--- src/rtl/qrisc32_id.sv ---
// Decode stage: field split, 32x32 register file with write-through reads, load-use hazard detection.
// One-cycle latency to ex_*; pipe_stall holds outputs, new_address_valid flushes, hazard inserts a bubble.
module qrisc32_id (
  input  logic        clk,
  input  logic        reset,
  input  logic [31:0] instruction,
  input  logic [31:0] pc,
  input  logic        pipe_stall,
  input  logic        new_address_valid,
  input  logic        wb_valid,
  input  logic [4:0]  wb_reg,
  input  logic [31:0] wb_data,
  output logic        ex_valid,
  output logic [5:0]  ex_opcode,
  output logic [4:0]  ex_dst,
  output logic [31:0] ex_src1,
  output logic [31:0] ex_src2,
  output logic [31:0] ex_imm,
  output logic [31:0] ex_pc,
  output logic        hazard_stall
);

  localparam logic [5:0] OP_LOAD = 6'h01;

  logic [31:0] regs [32];
  logic [5:0]  opcode;
  logic [4:0]  dst;
  logic [4:0]  src1;
  logic [4:0]  src2;
  logic [31:0] imm;
  logic [31:0] src1_val;
  logic [31:0] src2_val;

  assign opcode = instruction[31:26];
  assign dst    = instruction[25:21];
  assign src1   = instruction[20:16];
  assign src2   = instruction[15:11];
  assign imm    = {{16{instruction[15]}}, instruction[15:0]};

  // Bypass the write-back port so a same-cycle write is not missed.
  always_comb begin
    src1_val = regs[src1];
    src2_val = regs[src2];
    if (wb_valid && (wb_reg == src1)) src1_val = wb_data;
    if (wb_valid && (wb_reg == src2)) src2_val = wb_data;
  end

  // A bubble in EX has ex_valid=0, so it can never raise a hazard.
  assign hazard_stall = !reset && !new_address_valid && !pipe_stall &&
                        ex_valid && (ex_opcode == OP_LOAD) &&
                        ((ex_dst == src1) || (ex_dst == src2));

  always_ff @(posedge clk) begin
    if (reset) begin
      for (int i = 0; i < 32; i++) regs[i] <= '0;
    end else if (wb_valid) begin
      regs[wb_reg] <= wb_data;
    end
  end

  always_ff @(posedge clk) begin
    if (reset) begin
      ex_valid  <= 1'b0;
      ex_opcode <= '0;
      ex_dst    <= '0;
      ex_src1   <= '0;
      ex_src2   <= '0;
      ex_imm    <= '0;
      ex_pc     <= '0;
    end else if (new_address_valid) begin
      ex_valid <= 1'b0;
    end else if (pipe_stall) begin
      ex_valid <= ex_valid;
    end else if (hazard_stall) begin
      ex_valid <= 1'b0;
    end else begin
      ex_valid  <= (instruction != 32'h0);
      ex_opcode <= opcode;
      ex_dst    <= dst;
      ex_src1   <= src1_val;
      ex_src2   <= src2_val;
      ex_imm    <= imm;
      ex_pc     <= pc;
    end
  end

endmodule

--- config.mk ---
export PLATFORM = ihp-sg13g2
export DESIGN_NAME = qrisc32_id
export DESIGN_NICKNAME = d
export VERILOG_FILES = /design/src/rtl/qrisc32_id.sv
export SDC_FILE = /design/constraint.sdc
export NUM_CORES = 2
export LEC_CHECK = 0
export BUFFER_PORTS_ARGS = -buffer_cell sg13g2_buf_4
export CORE_MARGIN = 17
export CORE_UTILIZATION = 50
export CTS_CLUSTER_DIAMETER = 50
export DETAILED_ROUTE_END_ITERATION = 12
export GPL_TIMING_DRIVEN = 0
export PLACE_DENSITY = 0.76
export SYNTH_ARGS = -nofsm -noshare
export SYNTH_HDL_FRONTEND = slang
export SYNTH_SLANG_ARGS = --single-unit
--- constraint.sdc ---
create_clock -name clk -period 2.6 [get_ports clk]
set_input_delay 0 -clock clk [delete_from_list [all_inputs] [get_ports clk]]
set_output_delay 0 -clock clk [all_outputs]
set_load 0.05 [all_outputs]
==> reports/results.ini <==
[outcome]
status=finished, violations left
violations=max-fanout violations, negative setup slack

[layout]
nets=9284
layout-drive-gt1-share_pct=10.72
final_area_um2=150900
syn_to_final_growth_pct=23.97
fillers=11600
multiInputGateArea_um2=57770
regArea_um2=56240

[sta]
rsz0062_at_grt=false
drv_fanout=2
fmax_mhz=363.0
drv_slew=0
setup_viol=15
clock-skew-final_ps=26.67
fin_crit_ps=2755
finalCritPeriodShare_pct=106.0
relSlewSlack_pct=68.03
tightest_slew_ps=801.6
hold_viol_final=0
fin_ws_ps=-154.9

[drt]
drc=0
num_vias=70250
ant_nets=0
wl_metal2_mm=175.9
via_per_inst=7.568
firstDrtPassIters=10
wl_mm=508.1
route.metal4.wl_mm=107.4
wl_per_cell_um=54.74
route.metal3.wl_mm=208.8
drt_iter0_markers=9919
routed.top_layer=Metal5

[job]
max_cap_viol_count=0

[clock_tree]
clk_path_buf_depth=4
cts_made_buffers=219
root_buffer=buf_16
clk_pin_slew_ps=20
cts_setup_buffers=0
clk_latency_ps=450
htree_levels=5
cts.sinks=1148
cts_tree=built

[min_path]
hp-class=input pin to flip-flop

[global_route]
antenna_found_initial=4
overflow=0
grt_pass1_wl_mm=664.2
grt_start_max_net_pins=17
track_usage_pct=22.65
grt_pass1_vias=63250

[synth]
synth_cells=6849
syn-cell-area_um2=121800
synth.distinct_cells=32
seq_area_frac_synth_pct=46.19
yosysWarnings=1
postSynthRegisterBits=1148
avgSynthCellArea_um2=17.78
synth_ff_type=dfrbpq_1

[place]
gp_congestion=0.6789
dp_hpwl_mm=408.9
placed_cell_area_um2=137900
port_buffers=200

[power]
intPower_mw=39.71
pwr-share-comb_pct=9.1
vdd_ir_drop_max_mv=10.83
seqPwrFrac_pct=49.5
netSwitchingPower_mw=9.500
leakage_nw=6770
finalPower_mw=49.21
p_clk_share_pct=41.4
switching_share_pct=19.30
power_density_nw_per_um2=326.0

[floorplanning]
dieWidth_um=527.5
die_h_um=527.5
rows=130
ios=247
core_area_um2=242200
dieArea_um2=278200
nWellTaps=0
initial_utilization_pct=50.27

[worst_setup_path]
crit_type=input pin to flip-flop
crit_path_end_kind=flip-flop
crit_path_max_fanout=8
cp-start-kind=input pin
cp.required_ps=2890
cp.arrival_ps=3040

==> placed cells by master (no fill, tap or decap), types with 321 or more instances in the layout <==
master    Yosys  routed
buf_2       313     342
tiehi         1    1148
o21ai_1    1097    1097
buf_1       320     961
nand2_1    1216    1216
mux2_1      380     380
mux4_1      371     371
nand2b_1   1148    1148
dfrbpq_1   1148    1148
buf_4       120     321
==> stage by stage <==
stage          std cells  hold slack, ps  util, %  setup WS (ps)  setup TNS [ps]
2_1_floorplan       7996           105.9        -           1135               0
3_3_place_gp        8196           188.9    54.90          107.9               0
3_5_place_dp        8867           195.3    56.91          -1133          -40480
4_1_cts             9278           1.759    62.30          10.29               0
5_1_grt             9279           41.74    62.31          4.512               0
6_report            9282           80.39    62.31         -154.9           -1256
==> area by class of cell <==
type	count	area share, %
buffer	782	5.070
timing repair buffer	961	6.163
tie	1148	5.520
multi-input combinational	4900	38.27
clock buffer	253	7.314
sequential	1148	37.26
clock inverter	68	0.3221
inverter	18	0.06491
antenna	4	0.01442
==> path summary, 6_finish.rpt <==
path                              from                   endpoint  slack, ps  cells after the start
min reg2reg  regs[30][5]$_SDFFCE_PN0P_  regs[30][5]$_SDFFCE_PN0P_        310                      2
max                    instruction[11]   ex_src2[10]$_SDFFE_PP0P_       -150                     12
min                          wb_reg[4]   regs[0][2]$_SDFFCE_PN0P_         80                      6
max reg2reg      ex_valid$_SDFFE_PP0N_   ex_src1[23]$_SDFFE_PP0P_        290                     11
==> sequential cells by signal, summed over array words and instances, names as in the netlist <==
| name | count |
|---|---|
| ex_dst | 5 |
| ex_imm | 16 |
| ex_opcode | 6 |
| ex_pc | 32 |
| ex_src2 | 32 |
| ex_src1 | 32 |
| ex_valid | 1 |
| regs | 1024 |
==> synth_stat cells, types with 12 or more instances <==
cell      number  share of area [%]
mux4_1       371                 12
nand3b_1      38               0.40
a22oi_1      106               0.94
a21oi_1       97               0.72
and4_1        16               0.19
nor4_1        12               0.11
mux2_1       380                5.7
nand2_1     1216                7.2
a221oi_1     114                1.4
nand4_1       47               0.42
buf_2        313                2.3
buf_1        320                1.9
or3_1         22               0.23
o21ai_1     1097                8.2
inv_1         18              0.080
nor2_1        62               0.37
dfrbpq_1    1148                 46
xor2_1        12               0.14
buf_8         26               0.50
nand3_1       37               0.28
buf_4        120                1.4
nand2b_1    1148                8.6
nor2b_1       85               0.63
==> timing repair <==
action / in CTS / in global routing
hold endpoints to repair: 204 / 0
endpoints found under the setup margin: 48 / 7
gates cloned: 0 / 0
hold buffers: 90 / 0
gates resized for setup: 29 / 3
pin swaps: 7 / 2
==> worst max-delay path, cell delays in order <==
cell and delay, ps:
buf_2 90, buf_4 120, buf_1 340, buf_4 310, buf_8 140, buf_2 230
buf_4 200, buf_1 420, mux2_1 350, a221oi_1 490, or3_1 240, a221oi_1 90
==> logic make-up (layout without fill, tap and decap cells) <==
kind of cell / count (synthesis) / after routing / synth area share (%)
xor gates and xnor gates: 20 / 20 / 0.2384
other: 1 / 1152 / 0.005961
muxes: 751 / 751 / 17.27
DFF: 1148 / 1148 / 46.19
buffers and inverters: 800 / 2082 / 6.366
and+or+nand+nor: 2715 / 2715 / 18.73
AOI/OAI and AO/OA: 1414 / 1414 / 11.20
==> power groups by stage <==
| stage | combinational, mW | sequential [mW] | clock [mW] |
|---|---|---|---|
| finish | 4.50 | 24.3 | 20.4 |
| CTS | 4.23 | 24.3 | 20.0 |
| global placement | 3.75 | 24.5 | 0 |
| floorplan | 2.20 | 24.6 | 0 |
| global route | 4.49 | 24.3 | 20.7 |
| detailed placement | 4.13 | 24.5 | 0 |
==> metal layers <==
layer	global-route usage (%)	up-vias
Metal5	1.551	-
Metal4	11.64	1192
Metal3	34.38	7550
Metal2	44.94	32790
Metal1	-	28710
No activity file was read; power rests on OpenSTA's default activity.
